`config.mk`:
```
export PLATFORM = ihp-sg13g2
export DESIGN_NAME = dec_issue
export DESIGN_NICKNAME = d
export VERILOG_FILES = /design/src/rtl/dec_pkg.sv /design/src/rtl/dec_fifo.sv /design/src/rtl/dec_issue.sv
export SDC_FILE = /design/constraint.sdc
export NUM_CORES = 1
export LEC_CHECK = 0
export ABC_AREA = 1
export BUFFER_PORTS_ARGS = -buffer_cell sg13g2_buf_2
export CAP_MARGIN = 10
export CORE_MARGIN = 25
export CORE_UTILIZATION = 52
export DETAILED_ROUTE_END_ITERATION = 10
export HOLD_SLACK_MARGIN = 0.08
export PLACE_DENSITY = 0.77
export SLEW_MARGIN = 20
export SYNTH_ARGS = -nofsm -noshare
export SYNTH_HDL_FRONTEND = slang
export SYNTH_HIERARCHICAL = 1
export SYNTH_SLANG_ARGS = --single-unit
```
`constraint.sdc`:
```
create_clock -name i_clk -period 1.29 [get_ports i_clk]
set_clock_uncertainty 0.1 [all_clocks]
set_input_delay 0.0645 -clock i_clk [delete_from_list [all_inputs] [get_ports i_clk]]
set_output_delay 0.0645 -clock i_clk [all_outputs]
set_load 0.01 [all_outputs]
```
`src/rtl/dec_pkg.sv`:
```
// Shared field layout, opcodes and decode helpers for the decode/issue stage.
// Instruction words are 18 bits: oper | imm | dst | src0 | src1-or-data.
package dec_pkg;

  localparam int INSTR_WIDTH = 18;

  localparam int OPER_HI = 17;
  localparam int OPER_LO = 15;
  localparam int IMM_BIT = 14;
  localparam int DST_HI  = 13;
  localparam int DST_LO  = 10;
  localparam int SRC0_HI = 9;
  localparam int SRC0_LO = 6;
  localparam int PAD_HI  = 5;
  localparam int PAD_LO  = 4;
  localparam int SRC1_HI = 3;
  localparam int SRC1_LO = 0;
  localparam int DATA_HI = 5;
  localparam int DATA_LO = 0;

  localparam logic [2:0] OP_ADD   = 3'b000;
  localparam logic [2:0] OP_SUB   = 3'b001;
  localparam logic [2:0] OP_SHIFT = 3'b010;
  localparam logic [2:0] OP_AND   = 3'b011;
  localparam logic [2:0] OP_OR    = 3'b100;
  localparam logic [2:0] OP_XOR   = 3'b101;

  typedef struct packed {
    logic [2:0] oper;
    logic       imm;
    logic [3:0] reg0;
    logic [3:0] reg1;
    logic [3:0] reg2;
    logic [5:0] data;
  } exe_t;

  localparam exe_t BUBBLE = '0;

  function automatic logic is_illegal(
    input logic [INSTR_WIDTH-1:0] w
  );
    logic [2:0] op;
    logic       ok_op;
    op    = w[OPER_HI:OPER_LO];
    ok_op = op inside {OP_ADD, OP_SUB, OP_SHIFT,
                       OP_AND, OP_OR, OP_XOR};
    return !ok_op ||
           (!w[IMM_BIT] && (w[PAD_HI:PAD_LO] != 2'b00));
  endfunction

  function automatic exe_t decode(
    input logic [INSTR_WIDTH-1:0] w
  );
    exe_t e;
    e      = BUBBLE;
    e.oper = w[OPER_HI:OPER_LO];
    e.imm  = w[IMM_BIT];
    e.reg2 = w[DST_HI:DST_LO];
    e.reg0 = w[SRC0_HI:SRC0_LO];
    if (e.imm) e.data = w[DATA_HI:DATA_LO];
    else       e.reg1 = w[SRC1_HI:SRC1_LO];
    return e;
  endfunction

endpackage

```
`src/rtl/dec_fifo.sv`:
```
// Instruction buffer: DEPTH x W ring with occupancy count.
// Ready stays low until the first edge after reset release.
module dec_fifo
  import dec_pkg::*;
#(
  parameter int DEPTH = 4,
  parameter int W     = INSTR_WIDTH
) (
  input  logic                     i_clk,
  input  logic                     i_rsn,
  input  logic                     i_push,
  input  logic [W-1:0]             i_wdata,
  input  logic                     i_pop,
  output logic [W-1:0]             o_rdata,
  output logic                     o_ready,
  output logic                     o_empty,
  output logic [$clog2(DEPTH):0]   o_count
);

  localparam int AW = $clog2(DEPTH);
  localparam int CW = AW + 1;

  logic [W-1:0]  mem_q [DEPTH];
  logic [W-1:0]  mem_d [DEPTH];
  logic [AW-1:0] wr_ptr_q, wr_ptr_d;
  logic [AW-1:0] rd_ptr_q, rd_ptr_d;
  logic [CW-1:0] count_q, count_d;
  logic          live_q, live_d;

  always_comb begin
    mem_d    = mem_q;
    wr_ptr_d = wr_ptr_q;
    rd_ptr_d = rd_ptr_q;
    count_d  = count_q;
    live_d   = 1'b1;
    if (i_push) begin
      mem_d[wr_ptr_q] = i_wdata;
      wr_ptr_d        = wr_ptr_q + AW'(1);
    end
    if (i_pop) rd_ptr_d = rd_ptr_q + AW'(1);
    unique case ({i_push, i_pop})
      2'b10:   count_d = count_q + CW'(1);
      2'b01:   count_d = count_q - CW'(1);
      default: count_d = count_q;
    endcase
  end

  always_ff @(posedge i_clk or negedge i_rsn) begin
    if (!i_rsn) begin
      for (int i = 0; i < DEPTH; i++) mem_q[i] <= '0;
      wr_ptr_q <= '0;
      rd_ptr_q <= '0;
      count_q  <= '0;
      live_q   <= 1'b0;
    end else begin
      mem_q    <= mem_d;
      wr_ptr_q <= wr_ptr_d;
      rd_ptr_q <= rd_ptr_d;
      count_q  <= count_d;
      live_q   <= live_d;
    end
  end

  assign o_rdata = mem_q[rd_ptr_q];
  assign o_empty = (count_q == '0);
  assign o_ready = live_q && (count_q != CW'(DEPTH));
  assign o_count = count_q;

endmodule

```
`src/rtl/dec_issue.sv`:
```
// Decode/issue stage feeding EXE: buffers words, decodes the head,
// and drives registered operand fields or a bubble every cycle.
module dec_issue
  import dec_pkg::*;
#(
  parameter int DEPTH   = 4,
  parameter int INSTR_W = INSTR_WIDTH
) (
  input  logic                   i_clk,
  input  logic                   i_rsn,
  input  logic [INSTR_W-1:0]     i_instr,
  input  logic                   i_valid,
  output logic                   o_ready,
  input  logic                   i_stall,
  output logic [2:0]             o_oper,
  output logic [3:0]             o_reg0,
  output logic [3:0]             o_reg1,
  output logic [3:0]             o_reg2,
  output logic [5:0]             o_data,
  output logic                   o_imm,
  output logic                   o_issue,
  output logic                   o_illegal,
  output logic [$clog2(DEPTH):0] o_count
);

  logic [INSTR_W-1:0] head;
  logic               empty;
  logic               push;
  logic               pop;
  logic               bad;

  exe_t out_q, out_d;
  logic issue_q, issue_d;
  logic illegal_q, illegal_d;

  assign push = i_valid && o_ready;
  assign pop  = !empty && !i_stall;

  dec_fifo #(
    .DEPTH (DEPTH),
    .W     (INSTR_W)
  ) u_fifo (
    .i_clk   (i_clk),
    .i_rsn   (i_rsn),
    .i_push  (push),
    .i_wdata (i_instr),
    .i_pop   (pop),
    .o_rdata (head),
    .o_ready (o_ready),
    .o_empty (empty),
    .o_count (o_count)
  );

  assign bad = is_illegal(head);

  // Illegal heads are consumed and reported, never retried.
  always_comb begin
    out_d     = BUBBLE;
    issue_d   = 1'b0;
    illegal_d = 1'b0;
    unique case (1'b1)
      (pop && bad):  illegal_d = 1'b1;
      (pop && !bad): begin
        out_d   = decode(head);
        issue_d = 1'b1;
      end
      default: ;
    endcase
  end

  always_ff @(posedge i_clk or negedge i_rsn) begin
    if (!i_rsn) begin
      out_q     <= BUBBLE;
      issue_q   <= 1'b0;
      illegal_q <= 1'b0;
    end else begin
      out_q     <= out_d;
      issue_q   <= issue_d;
      illegal_q <= illegal_d;
    end
  end

  assign o_oper    = out_q.oper;
  assign o_imm     = out_q.imm;
  assign o_reg0    = out_q.reg0;
  assign o_reg1    = out_q.reg1;
  assign o_reg2    = out_q.reg2;
  assign o_data    = out_q.data;
  assign o_issue   = issue_q;
  assign o_illegal = illegal_q;

endmodule
```
== After elaboration in Yosys (flattened, before gate mapping) ==
Cells that the tools add are included.

* Register bits after elaboration: 104
* Input port bits: 22
* Word-level logic and storage cells: 63

* Add/subtract/negate cells: 4
* Magnitude comparators: 3
* Eq/ne operators: 8
* Muxes and demuxes: 12
* Bitwise gates (word level): 2
* Reductions and logical operators: 18

{| class="wikitable"
|+ Operator list
! kind !! count
|-
| 72-bit bitwise mux || 1
|-
| 18-bit 2-to-1 mux || 3
|-
| 18-bit binary-select mux with 2-bit select || 1
|-
| 18-bit demux with 2-bit select || 1
|-
| 22-bit 2-to-1 mux || 1
|-
| 1-bit logical AND || 7
|-
| 3-bit by 2-bit == test with 1-bit output (second input constant) || 2
|-
| 3-bit == test (second input constant) || 2
|-
| 3-bit greater-or-equal comparator (second input constant) || 2
|-
| 3-bit logical NOT || 2
|-
| 6-bit 2-to-1 mux || 1
|-
| 2-bit inverter with 3-bit output || 2
|-
| 3-bit one-hot mux with 2 select lines || 1
|-
| 6-bit nonzero test || 1
|-
| 1-bit logical NOT || 5
|-
| 2-bit by 1-bit adder with 2-bit output (second input constant) || 2
|-
| 4-bit 2-to-1 mux || 1
|-
| 2-bit nonzero test || 2
|-
| 3-bit by 1-bit adder with 3-bit output (second input constant) || 1
|-
| 3-bit by 1-bit == test with 1-bit output (second input constant) || 1
|-
| 3-bit by 1-bit less-than comparator with 1-bit output (second input constant) || 1
|-
| 3-bit inequality test (second input constant) || 1
|-
| 3-bit by 1-bit subtractor with 3-bit output (second input constant) || 1
|-
| 2-bit by 1-bit == test with 1-bit output (second input constant) || 1
|-
| other kinds (3) || 4
|}

== Longest topological paths before layout ==
Gate-level depths: netlist of the first run.

* Depth in word-level cells: 11
* Depth in mapped cells: 11
* Gate-level depth less buffers: 9

== Hierarchy ==
The synthesis of the first run kept the hierarchy.

{| class="wikitable"
|+ Modules (own cells, without submodules)
! module !! times used !! cells each !! area an instance (um2) !! sequential area each (um2)
|-
| dec_fifo || 1 || 398 || 6699.9 || 3919.1
|-
| dec_issue || 1 || 64 || 1540.4 || 1175.7
|}

== Worst setup path after synthesis of the first run ==
OpenSTA, ideal clock, no wires.

* Kind: reg2reg
* From: register u_fifo.rd_ptr_q[0]
* To: register out_q, in the netlist o_oper[1]
* Setup time: 0.116 ns
* Data arrival time: 1.114 ns
* Data required time: 1.074 ns
* Path slack: -0.041 ns
* Cell stages (with the launch flop): 10
* Buffers on the path: 3
* Clock period less this slack: 1.331 ns
* Cell sequence: dfrbpq_1 buf_2 buf_4 a21oi_1 a22oi_1 inv_4 nor2b_2 nor3_2 buf_8 and2_1

{| class="wikitable"
|+ RTL lines
! what !! line !! source
|-
| from (decl) || dec_fifo.sv:26 || <nowiki>logic [AW-1:0] rd_ptr_q, rd_ptr_d;</nowiki>
|-
| from (signal assigned) || dec_fifo.sv:58 || <nowiki>rd_ptr_q <= rd_ptr_d;</nowiki>
|-
| to (signal assigned) || dec_issue.sv:77 || <nowiki>out_q <= out_d;</nowiki>
|-
| to (decl) || dec_issue.sv:32 || <nowiki>exe_t out_q, out_d;</nowiki>
|}

==> impl_metrics.py, run 1 <==
metrics = {
    "pwr": {
        "comb_power_share_pct": 27.0,
        "p_total_mw": 11.6,
        "p_sw_share_pct": 25.8,
        "peakVddDrop_mv": 20.9,
        "p_int_mw": 8.62,
        "pwr-share-seq_pct": 58.4,
        "pwr_density_cell_mw_per_mm2": 1170,
        "p_leak_nw": 395,
        "p_clk_share_pct": 14.7,
        "p_switching_mw": 2.99,
    },
    "floorplanning": {
        "start_util_pct": 54.4,
        "dieArea_mm2": 0.0309,
        "fp.dieW_um": 176,
        "core_area_mm2": 0.0152,
        "ioPinCount": 50,
        "row_count": 32,
        "die_y_um": 176,
        "tapCellCount": 0,
    },
    "sta": {
        "rsz0062_at_grt": "yes",
        "slew_viol_final": 0,
        "post-route-period-util_pct": 96.0,
        "slew_headroom_pct": 90.5,
        "setup_violations": 0,
        "fmax_mhz": 807,
        "hold_violations": 0,
        "fin_ws_ns": 0.0510,
        "min_period_ns": 1.24,
        "fanout_violations": 1,
        "hold_ws_ns": 0.191,
        "worstMarginPinSlew_ns": 0.239,
        "fin_tns_setup_ns": 0,
    },
    "placed_design": {
        "place_congestion": 0.501,
        "io_buffers": 49,
        "pre_cts_slack_ns": -0.0951,
        "hpwl_um": 11700,
    },
    "logic_synthesis": {
        "synth_top_area_cell": "dfrbpq_1",
        "syn_inst": 462,
        "synth_compound_area_share_pct": 14.5,
        "synth_most_common_cell": "nand2_1",
        "synth_warnings": 4,
        "synthesis.nets": 484,
        "yosysUniqueCellTypes": 23,
        "yosysSeqAreaShare_pct": 61.8,
        "synth_xor_xnor_area_share_pct": 0.881,
        "ys_ff_latch": 104,
        "ys_top_cells_by_area": "dfrbpq_1 (62%), nand2_1 (11%), o21ai_1 (7.9%)",
        "syn_area_per_cell_um2": 17.8,
        "synth_top_cell_area_share_pct": 61.8,
        "synth_flop_cell": "dfrbpq_1",
        "synth_commonest_cells": "nand2_1 (126), dfrbpq_1 (104), o21ai_1 (72)",
        "syn_area_mm2": 0.00824,
        "synthMuxAreaShare_pct": 0,
        "synth_comb_area_leader": "simple AND/OR/NAND/NOR gates",
        "synth_simple_gate_area_share_pct": 15.4,
    },
    "worst_setup_path": {
        "path_max_fanout": 5,
        "cp_slowest_cell": "dfrbpq_2",
        "worst_setup_path_start_kind": "flop",
        "critPathMaxStageDelay_ns": 0.21,
        "r2r_setup_slack_ns": 0.05,
        "crit_path_end_kind": "flop",
        "crit_chain": "buf_1, a21oi_1, a22oi_1, nor2_1, nor2b_2, nor3_2, buf_2, nor2b_1",
        "arrival_ns": 1.35,
        "worstSetupPathType": "reg2reg",
        "critPathRequiredTime_ns": 1.40,
    },
    "layout": {
        "utilization_pct": 65.5,
        "num-fill-cells": 734,
        "antenna_cells": 0,
        "areaGrowthSynthToFinish_pct": 20.5,
        "nNetsFinal": 633,
        "drive_above_1_share_pct": 19.4,
    },
    "cts": {
        "cts_buffers": 17,
        "cts.path.max_buffers": 2,
        "cts-htree-levels": 4,
        "cts_sinks": 104,
        "cts_tree": "built",
        "clk_pin_slew_ns": 0.04,
        "clock-root-buffer": "buf_4",
        "clk_latency_ns": 0.34,
    },
    "global_route": {
        "first_global_vias": 3732,
        "grt_usage_pct": 6.68,
        "grt_pass1_wl_um": 24100,
        "grt_max_degree": 17,
        "grt_overflow": 0,
        "antenna_found_initial": 0,
    },
    "detailed_routing": {
        "first_iter_violations": 151,
        "vias": 3685,
        "routed_wirelength_um": 15100,
        "drt_first_pass_iters": 4,
        "ant_nets": 0,
        "viasPerCell": 5.97,
        "wl_per_cell_um": 24.4,
        "drc_errors": 0,
    },
    "run": {
        "max-cap-violations": 0,
    },
    "min_path": {
        "hold_path_class": "reg2reg",
    },
    "outcome": {
        "violations": "max-fanout violations",
        "status": "complete, but fails checks",
    },
}
## kinds of logic after synthesis
kind of cell / count (synthesis)
other: 1
XOR/XNOR: 5
AO/OA/AOI/OAI: 128
flip-flops: 104
buffers and inverters: 59
AND/OR/NAND/NOR: 165
## power groups by stage
stage                     sequential, mW  clock [mW]  combinational, mW
after global placement              6.75           0               2.72
after detailed placement            6.79           0               2.84
after global routing                6.87        1.84               3.49
final                               6.77        1.70               3.13
after CTS                           6.75        1.73               2.93
after floorplan                     6.66           0               2.00
## state kept, by name, summed over array words and instances, names as in the netlist
register,cells
o_imm,1
u_fifo/o_count,3
o_reg1,4
u_fifo/wr_ptr_q,2
o_reg0,4
u_fifo/live_q,1
o_data,6
o_illegal,1
o_oper,3
o_issue,1
o_reg2,4
u_fifo/mem_q,72
u_fifo/rd_ptr_q,2
## final cells by class
type	count	area, um2	share of cell area, %
clock buffer	17	392	3.95
clock inverter	8	43.5	0.439
inverter	32	205	2.07
multi-input combinational	298	2580	26.0
sequential	104	5100	51.4
tie	1	7.26	0.0731
timing repair buffer	157	1600	16.2
## worst paths after layout
kind / from / endpoint / cells past startpoint
max: u_fifo/rd_ptr_q[1]$_DFFE_PN0P_ / o_reg1[3]$_DFF_PN0_ / 8
min: u_fifo/mem_q[51]$_DFFE_PN0P_ / u_fifo/mem_q[51]$_DFFE_PN0P_ / 2
max reg2reg: u_fifo/rd_ptr_q[1]$_DFFE_PN0P_ / o_reg1[3]$_DFF_PN0_ / 8
min reg2reg: u_fifo/mem_q[51]$_DFFE_PN0P_ / u_fifo/mem_q[51]$_DFFE_PN0P_ / 2
max in group asynchronous: i_rsn / o_illegal$_DFF_PN0_ / 6
min in group asynchronous: i_rsn / u_fifo/mem_q[46]$_DFFE_PN0P_ / 3
## worst max-delay path, delay by kind of cell, from the launching register on
family                 cells  cell delay [ns]
AOI/OAI and AO/OA          2             0.19
DFF                        1             0.21
and+or+nand+nor            4             0.40
buffers and inverters      2             0.23
## layout by cell type (no fill, tap or decap), types with 18 or more instances in the layout
master,Yosys,layout
nand2_1,126,121
dfrbpq_1,104,102
o21ai_1,72,72
buf_2,3,63
buf_1,5,56
a21oi_1,38,36
inv_1,27,33
dlygate4sd3_1,0,21
buf_8,8,20
a22oi_1,18,18
## through the flow
stage               cells  cell area, um2
global route          617            9930
detailed placement    563            8960
CTS                   610            9770
global placement      562            8950
floorplan             462            8280
finish                617            9930
## layer usage
| metal | up-vias | part of all wire (%) | track usage [%] | wire length [um] |
|---|---|---|---|---|
| Metal5 | - | 0 | 0 | 0 |
| Metal4 | 0 | 2.5 | 0 | 377 |
| Metal3 | 78 | 45 | 10.8 | 6790 |
| Metal2 | 1705 | 52 | 16.5 | 7890 |
| Metal1 | 1902 | - | - | - |
## what timing repair did
item / in CTS / in global routing
resized for setup: 8 / 25
pin swaps: 2 / 9
hold endpoints to repair: 109 / 0
setup buffers: 1 / 7
setup endpoints to repair: 71 / 72
hold buffers: 21 / 0
Note: power is estimated with default switching activity, not from simulation.
==> run 2: changes to the inputs <==
--- a/config.mk
+++ b/config.mk
@@ -16,5 +16,4 @@
 export SLEW_MARGIN = 20
 export SYNTH_ARGS = -nofsm -noshare
 export SYNTH_HDL_FRONTEND = slang
-export SYNTH_HIERARCHICAL = 1
 export SYNTH_SLANG_ARGS = --single-unit
==> run 2 against run 1 <==
Effect of this change: the run still ends with max-fanout violations unresolved; largest cell class unchanged; register-to-register slack barely moved; sequential share of layout area barely moved; via count did not move; largest power group unchanged; combinational power rose by 6%; design area barely moved; cell count fell by 0.97%; non-clock buffer count fell by 9; synthesized area rose by 0.77%; die area rose by 0.55%; critical endpoint is now o_reg1[2]$_DFF_PN0_; synthesized cell count rose by 1.1%; critical path depth fell by 1.
==> impl_metrics.py, run 2 <==
metrics = {
    "detailed_routing": {
        "vias": 3685,
        "ant_nets": 0,
        "routed_wirelength_um": 15300,
        "drc_errors": 0,
        "viasPerCell": 6.03,
        "first_iter_violations": 186,
        "wl_per_cell_um": 25.0,
        "drt_first_pass_iters": 4,
    },
    "placed_design": {
        "hpwl_um": 11700,
        "io_buffers": 49,
        "pre_cts_slack_ns": 0.00107,
        "place_congestion": 0.498,
        "dpl_cell_area_mm2": 0.00904,
    },
    "worst_setup_path": {
        "worstSetupPathType": "reg2reg",
        "path_max_fanout": 8,
        "critPathRequiredTime_ns": 1.40,
        "crit_path_end_kind": "flop",
        "r2r-start": "u_fifo.rd_ptr_q[0]$_DFFE_PN0P_",
        "startpoint": "u_fifo.rd_ptr_q[0]$_DFFE_PN0P_",
        "r2r_setup_slack_ns": 0.04,
        "worst_r2r_endpoint": "o_reg1[2]$_DFF_PN0_",
        "setup.worst_path.end": "o_reg1[2]$_DFF_PN0_",
        "arrival_ns": 1.35,
        "rr_worst_depth": 7,
        "worst_setup_path_start_kind": "flop",
    },
    "floorplanning": {
        "fp.dieW_um": 176,
        "ioPinCount": 50,
        "dieArea_mm2": 0.0311,
        "tapCellCount": 0,
        "start_util_pct": 52.9,
        "row_count": 33,
        "core_area_mm2": 0.0157,
        "die_y_um": 176,
    },
    "logic_synthesis": {
        "yosysUniqueCellTypes": 25,
        "syn_area_per_cell_um2": 17.8,
        "synth_commonest_cells": "dfrbpq_1 (104), nand2_1 (104), o21ai_1 (85)",
        "syn_inst": 467,
        "synthesis.nets": 489,
        "yosysSeqAreaShare_pct": 61.4,
        "synth_top_cell_area_share_pct": 61.4,
        "synth_warnings": 1,
        "synth_top_area_cell": "dfrbpq_1",
        "ys_top_cells_by_area": "dfrbpq_1 (61%), o21ai_1 (9.3%), nand2_1 (9.1%)",
        "syn_area_mm2": 0.00830,
        "ys_ff_latch": 104,
        "synth_flop_cell": "dfrbpq_1",
    },
    "sta": {
        "slew_viol_final": 0,
        "fin_tns_setup_ns": 0,
        "hold_ws_ns": 0.187,
        "post-route-period-util_pct": 96.8,
        "fanout_violations": 1,
        "fin_ws_ns": 0.0417,
        "min_period_ns": 1.25,
        "slew_headroom_pct": 90.5,
        "fmax_mhz": 801,
        "setup_violations": 0,
        "worstMarginPinSlew_ns": 0.239,
        "hold_violations": 0,
        "rsz0062_at_grt": "yes",
    },
    "cts": {
        "clk_pin_slew_ns": 0.04,
        "clock-root-buffer": "buf_4",
        "cts_tree": "built",
        "cts_buffers": 17,
        "cts-htree-levels": 4,
        "cts.path.max_buffers": 2,
        "cts_sinks": 104,
        "clk_latency_ns": 0.34,
    },
    "outcome": {
        "status": "complete, but fails checks",
        "violations": "max-fanout violations",
    },
    "global_route": {
        "first_global_vias": 3791,
        "grt_pass1_wl_um": 24100,
        "grt_overflow": 0,
        "antenna_found_initial": 0,
        "grt_max_degree": 17,
        "grt_usage_pct": 6.83,
    },
    "layout": {
        "areaGrowthSynthToFinish_pct": 19.6,
        "final_design_area_no_fill_mm2": 0.00993,
        "drive_above_1_share_pct": 20.5,
        "regMostFlops": "u_fifo.mem_q",
        "nNetsFinal": 627,
        "utilization_pct": 63.3,
        "seq_area_mm2": 0.00510,
        "num-fill-cells": 769,
        "antenna_cells": 0,
        "layout_common_cells": "nand2_1 (101), dfrbpq_1 (101), o21ai_1 (85)",
        "largest_register_ffs": 72,
        "multiInputGateArea_mm2": 0.00269,
    },
    "run": {
        "max-cap-violations": 0,
    },
    "pwr": {
        "p_leak_nw": 429,
        "peakVddDrop_mv": 28.8,
        "pwr_density_cell_mw_per_mm2": 1190,
    },
    "min_path": {
        "hold_path_class": "reg2reg",
    },
}
run 2: cell count changes after synthesis, moves of 9 or more:
cell	delta
and2_1	-11
a21oi_1	-13
nand3_1	+12
nand2_1	-22
buf_2	+12
nand2b_1	+17
o21ai_1	+13
inv_1	+9
a22oi_1	-18
a21oi_2	+10
run 2: area by class of cell:
type / count / area share [%]
flip-flops and latches: 104 / 51.4
clock inverters: 8 / 0.439
tie cells: 1 / 0.0731
multi-input cells: 295 / 27.1
clock buffers: 17 / 3.95
inverters: 38 / 2.12
repair buffers: 148 / 15.0
run 2: what timing repair did:
action,in CTS,in global routing
endpoints found under the hold margin,106,0
hold buffers,21,0
pin swaps,0,1
setup endpoints to repair,18,70
resized for setup,7,15
setup buffers,0,4
run 2: through the flow:
| stage | cells | total power [mW] |
|---|---|---|
| 3_3_place_gp | 561 | 9.81 |
| 4_1_cts | 607 | 11.8 |
| 6_report | 611 | 11.9 |
| 3_5_place_dp | 561 | 9.97 |
| 5_1_grt | 611 | 12.5 |
| 2_1_floorplan | 467 | 8.89 |
run 2: power breakdown:
group          internal (mW)  switching, mW
Sequential              6.35          0.499
Clock                  0.954          0.746
Combinational           1.42           1.89
run 2: cell families (layout without fill, tap and decap cells):
logic type | after synthesis | count (layout) | share of synthesized area (%)
XOR/XNOR | 6 | 6 | 1.05
AO/OA/AOI/OAI | 128 | 128 | 15.0
buffers and inverters | 67 | 211 | 6.42
multiplexers | 1 | 1 | 0.218
other | 1 | 1 | 0.0874
flip-flops | 104 | 104 | 61.4
AND/OR/NAND/NOR | 160 | 160 | 15.9
run 2: how the worst min path moves through the flow:
| stage | depth (start not counted) | slack, ns | from | end |
|---|---|---|---|---|
| 2_1_floorplan | 0 | 0.06 | i_rsn | o_data[0]$_DFF_PN0_ |
| 6_report | 2 | 0.19 | u_fifo.mem_q[60]$_DFFE_PN0P_ | u_fifo.mem_q[60]$_DFFE_PN0P_ |
| 4_1_cts | 2 | 0.19 | u_fifo.mem_q[60]$_DFFE_PN0P_ | u_fifo.mem_q[60]$_DFFE_PN0P_ |
| 3_5_place_dp | 2 | 0.18 | u_fifo.mem_q[60]$_DFFE_PN0P_ | u_fifo.mem_q[60]$_DFFE_PN0P_ |
| 5_1_grt | 2 | 0.20 | u_fifo.mem_q[18]$_DFFE_PN0P_ | u_fifo.mem_q[18]$_DFFE_PN0P_ |
| 3_3_place_gp | 2 | 0.18 | u_fifo.mem_q[60]$_DFFE_PN0P_ | u_fifo.mem_q[60]$_DFFE_PN0P_ |
run 2: metal layers:
| layer | vias up | track usage (%) | wire (um) |
|---|---|---|---|
| Metal2 | 1707 | 17.9 | 8170 |
| Metal3 | 83 | 10.2 | 6510 |
| Metal1 | 1892 | - | - |
| Metal5 | - | 0 | 20 |
| Metal4 | 3 | 0.0864 | 592 |
run 2: worst max-delay path: stages, from the launching register on:
cell      delay [ns]
dfrbpq_2        0.21
buf_2           0.12
a21oi_1         0.09
o21ai_1         0.07
nand2_2         0.05
buf_1           0.19
inv_1           0.17
nor3_2          0.11
==> run 3: changes to the inputs <==
--- a/config.mk
+++ b/config.mk
@@ -12,6 +12,7 @@
 export CORE_UTILIZATION = 52
 export DETAILED_ROUTE_END_ITERATION = 10
 export HOLD_SLACK_MARGIN = 0.08
+export MAX_ROUTING_LAYER = Metal4
 export PLACE_DENSITY = 0.77
 export SLEW_MARGIN = 20
 export SYNTH_ARGS = -nofsm -noshare
==> run 3 against run 2 <==
Effect of this change: the run still ends with max-fanout violations unresolved; fmax is 0.97% higher; global-route usage is 2.6 points higher; total power is 0.68% higher; clock power hardly changed; critical path depth stayed put; design area is 0.64% higher; non-clock buffer count is 3 higher; cell count is 0.49% higher.
==> impl_metrics.py, run 3 (synthesis results as in run 2) <==
metrics = {
    "layout": {
        "layout_common_cells": "nand2_1 (101), dfrbpq_1 (101), o21ai_1 (85)",
        "largest_register_ffs": 72,
        "nNetsFinal": 630,
        "regMostFlops": "u_fifo.mem_q",
        "fin_cells": 614,
        "antenna_cells": 0,
        "areaGrowthSynthToFinish_pct": 20.3,
        "drive_above_1_share_pct": 21.5,
        "final_design_area_no_fill_mm2": 0.00999,
        "num-fill-cells": 765,
    },
    "floorplanning": {
        "die_y_um": 176,
        "start_util_pct": 52.9,
        "tapCellCount": 0,
        "core_area_mm2": 0.0157,
        "dieArea_mm2": 0.0311,
        "row_count": 33,
        "fp.dieW_um": 176,
        "ioPinCount": 50,
    },
    "pwr": {
        "p_leak_nw": 427,
        "peakVddDrop_mv": 29.2,
        "p_total_mw": 11.9,
        "pwr_density_cell_mw_per_mm2": 1190,
    },
    "global_route": {
        "grt_pass1_wl_um": 24200,
        "grt_overflow": 0,
        "antenna_found_initial": 0,
        "first_global_vias": 3802,
        "grt_max_degree": 17,
        "grt_usage_pct": 9.47,
    },
    "placed_design": {
        "place_congestion": 0.614,
        "hpwl_um": 11700,
        "io_buffers": 49,
        "dp.cells": 561,
        "dpl_cell_area_mm2": 0.00904,
    },
    "cts": {
        "clk_pin_slew_ns": 0.04,
        "cts_buffers": 17,
        "cts-htree-levels": 4,
        "cts.path.max_buffers": 2,
        "clk_latency_ns": 0.35,
        "cts_sinks": 104,
        "cts_tree": "built",
        "clock-root-buffer": "buf_4",
    },
    "detailed_routing": {
        "routed_wirelength_um": 15500,
        "viasPerCell": 5.93,
        "wl_metal2_um": 8600,
        "vias": 3642,
        "first_iter_violations": 175,
        "wl_metal4_um": 328,
        "drt_first_pass_iters": 4,
        "routed.top_layer": "Metal4",
        "dr_wl_metal3_um": 6550,
        "drc_errors": 0,
        "wl_per_cell_um": 25.2,
        "ant_nets": 0,
    },
    "sta": {
        "slew_headroom_pct": 90.4,
        "setup_violations": 0,
        "slew_viol_final": 0,
        "fin_tns_setup_ns": 0,
        "min_period_ns": 1.24,
        "hold_violations": 0,
        "worstMarginPinSlew_ns": 0.241,
        "fanout_violations": 1,
        "fmax_mhz": 809,
        "rsz0062_at_grt": "yes",
        "post-route-period-util_pct": 95.8,
    },
    "worst_setup_path": {
        "path_max_fanout": 8,
        "arrival_ns": 1.35,
        "worstSetupPathType": "reg2reg",
        "crit_chain": "buf_4, a21oi_1, o21ai_1, nand2_2, buf_1, inv_1, nor3_2",
        "rr_worst_depth": 7,
        "cp_slowest_cell": "dfrbpq_2",
        "r2r_setup_slack_ns": 0.05,
        "cp.buffers_inverters": 3,
        "critPathRequiredTime_ns": 1.41,
        "worst_setup_path_start_kind": "flop",
        "worst-path-stages": 7,
        "critical-path-top-delay-family": "buffers and inverters",
        "r2r-start": "u_fifo.rd_ptr_q[0]$_DFFE_PN0P_",
        "worst_r2r_endpoint": "o_reg1[2]$_DFF_PN0_",
        "crit_path_end_kind": "flop",
        "critPathMaxStageDelay_ns": 0.22,
    },
    "min_path": {
        "hold_path_class": "reg2reg",
        "whs_path_depth": 2,
        "worstHoldEndpoint": "u_fifo.mem_q[24]$_DFFE_PN0P_",
        "hold_start": "u_fifo.mem_q[24]$_DFFE_PN0P_",
    },
    "outcome": {
        "status": "complete, but fails checks",
        "violations": "max-fanout violations",
    },
    "run": {
        "max-cap-violations": 0,
    },
}
-- run 3: changes by cell type in the layout (fill, tap and decap cells not counted), sizes merged --
cell / before / now
buf: 144 / 147
-- run 3: final cells by class --
| type | instances | area, um2 | share of cell area (%) |
|---|---|---|---|
| clock buffers | 17 | 392 | 3.92 |
| clock inverters | 8 | 43.5 | 0.436 |
| inverters | 38 | 214 | 2.14 |
| multi-input cells | 295 | 2710 | 27.1 |
| flip-flops and latches | 104 | 5100 | 51.0 |
| tie cells | 1 | 7.26 | 0.0726 |
| repair buffers | 151 | 1530 | 15.3 |
-- run 3: what timing repair did --
| action | 4_1_cts | 5_1_grt |
|---|---|---|
| resized for setup | 7 | 26 |
| setup endpoints to repair | 18 | 80 |
| hold buffers | 21 | 0 |
| setup buffers | 0 | 7 |
| pin swaps | 0 | 6 |
| endpoints found under the hold margin | 106 | 0 |
-- run 3: where the power goes --
part,switching (mW),internal (mW)
sequential,0.496,6.35
combinational,1.93,1.46
clock,0.752,0.956
-- run 3: how the worst max path moves through the flow --
stage,from,to,slack (ns)
after floorplan,u_fifo.rd_ptr_q[0]$_DFFE_PN0P_,o_data[4]$_DFF_PN0_,0.12
after global placement,u_fifo.o_count[1]$_DFFE_PN0P_,u_fifo.mem_q[65]$_DFFE_PN0P_,0.04
after detailed placement,u_fifo.o_count[1]$_DFFE_PN0P_,u_fifo.mem_q[67]$_DFFE_PN0P_,0.001
after CTS,u_fifo.o_count[1]$_DFFE_PN0P_,u_fifo.mem_q[57]$_DFFE_PN0P_,-0.02
after global routing,u_fifo.o_count[1]$_DFFE_PN0P_,u_fifo.mem_q[41]$_DFFE_PN0P_,-0.04
final,u_fifo.rd_ptr_q[0]$_DFFE_PN0P_,o_reg1[2]$_DFF_PN0_,0.05
-- run 3: stage by stage --
step / hold slack, ns / setup slack [ns] / utilization, %
floorplan: 0.0615 / 0.121 / -
global placement: 0.175 / 0.0419 / 57.6
detailed placement: 0.179 / 0.00107 / 57.6
CTS: 0.190 / -0.0154 / 62.8
global route: 0.200 / -0.0376 / 63.7
finish: 0.191 / 0.0536 / 63.7
-- run 3: worst register-to-register path, stage by stage, from the launching register on --
cell,delay [ns]
dfrbpq_2,0.22
buf_4,0.11
a21oi_1,0.08
o21ai_1,0.07
nand2_2,0.05
buf_1,0.20
inv_1,0.18
nor3_2,0.12
-- run 3: per-layer routing --
metal | vias to the layer above | track usage, %
Metal1 | 1900 | -
Metal2 | 1685 | 17.9
Metal3 | 57 | 10.2
Metal4 | 0 | 0.0864
Metal5 | - | -
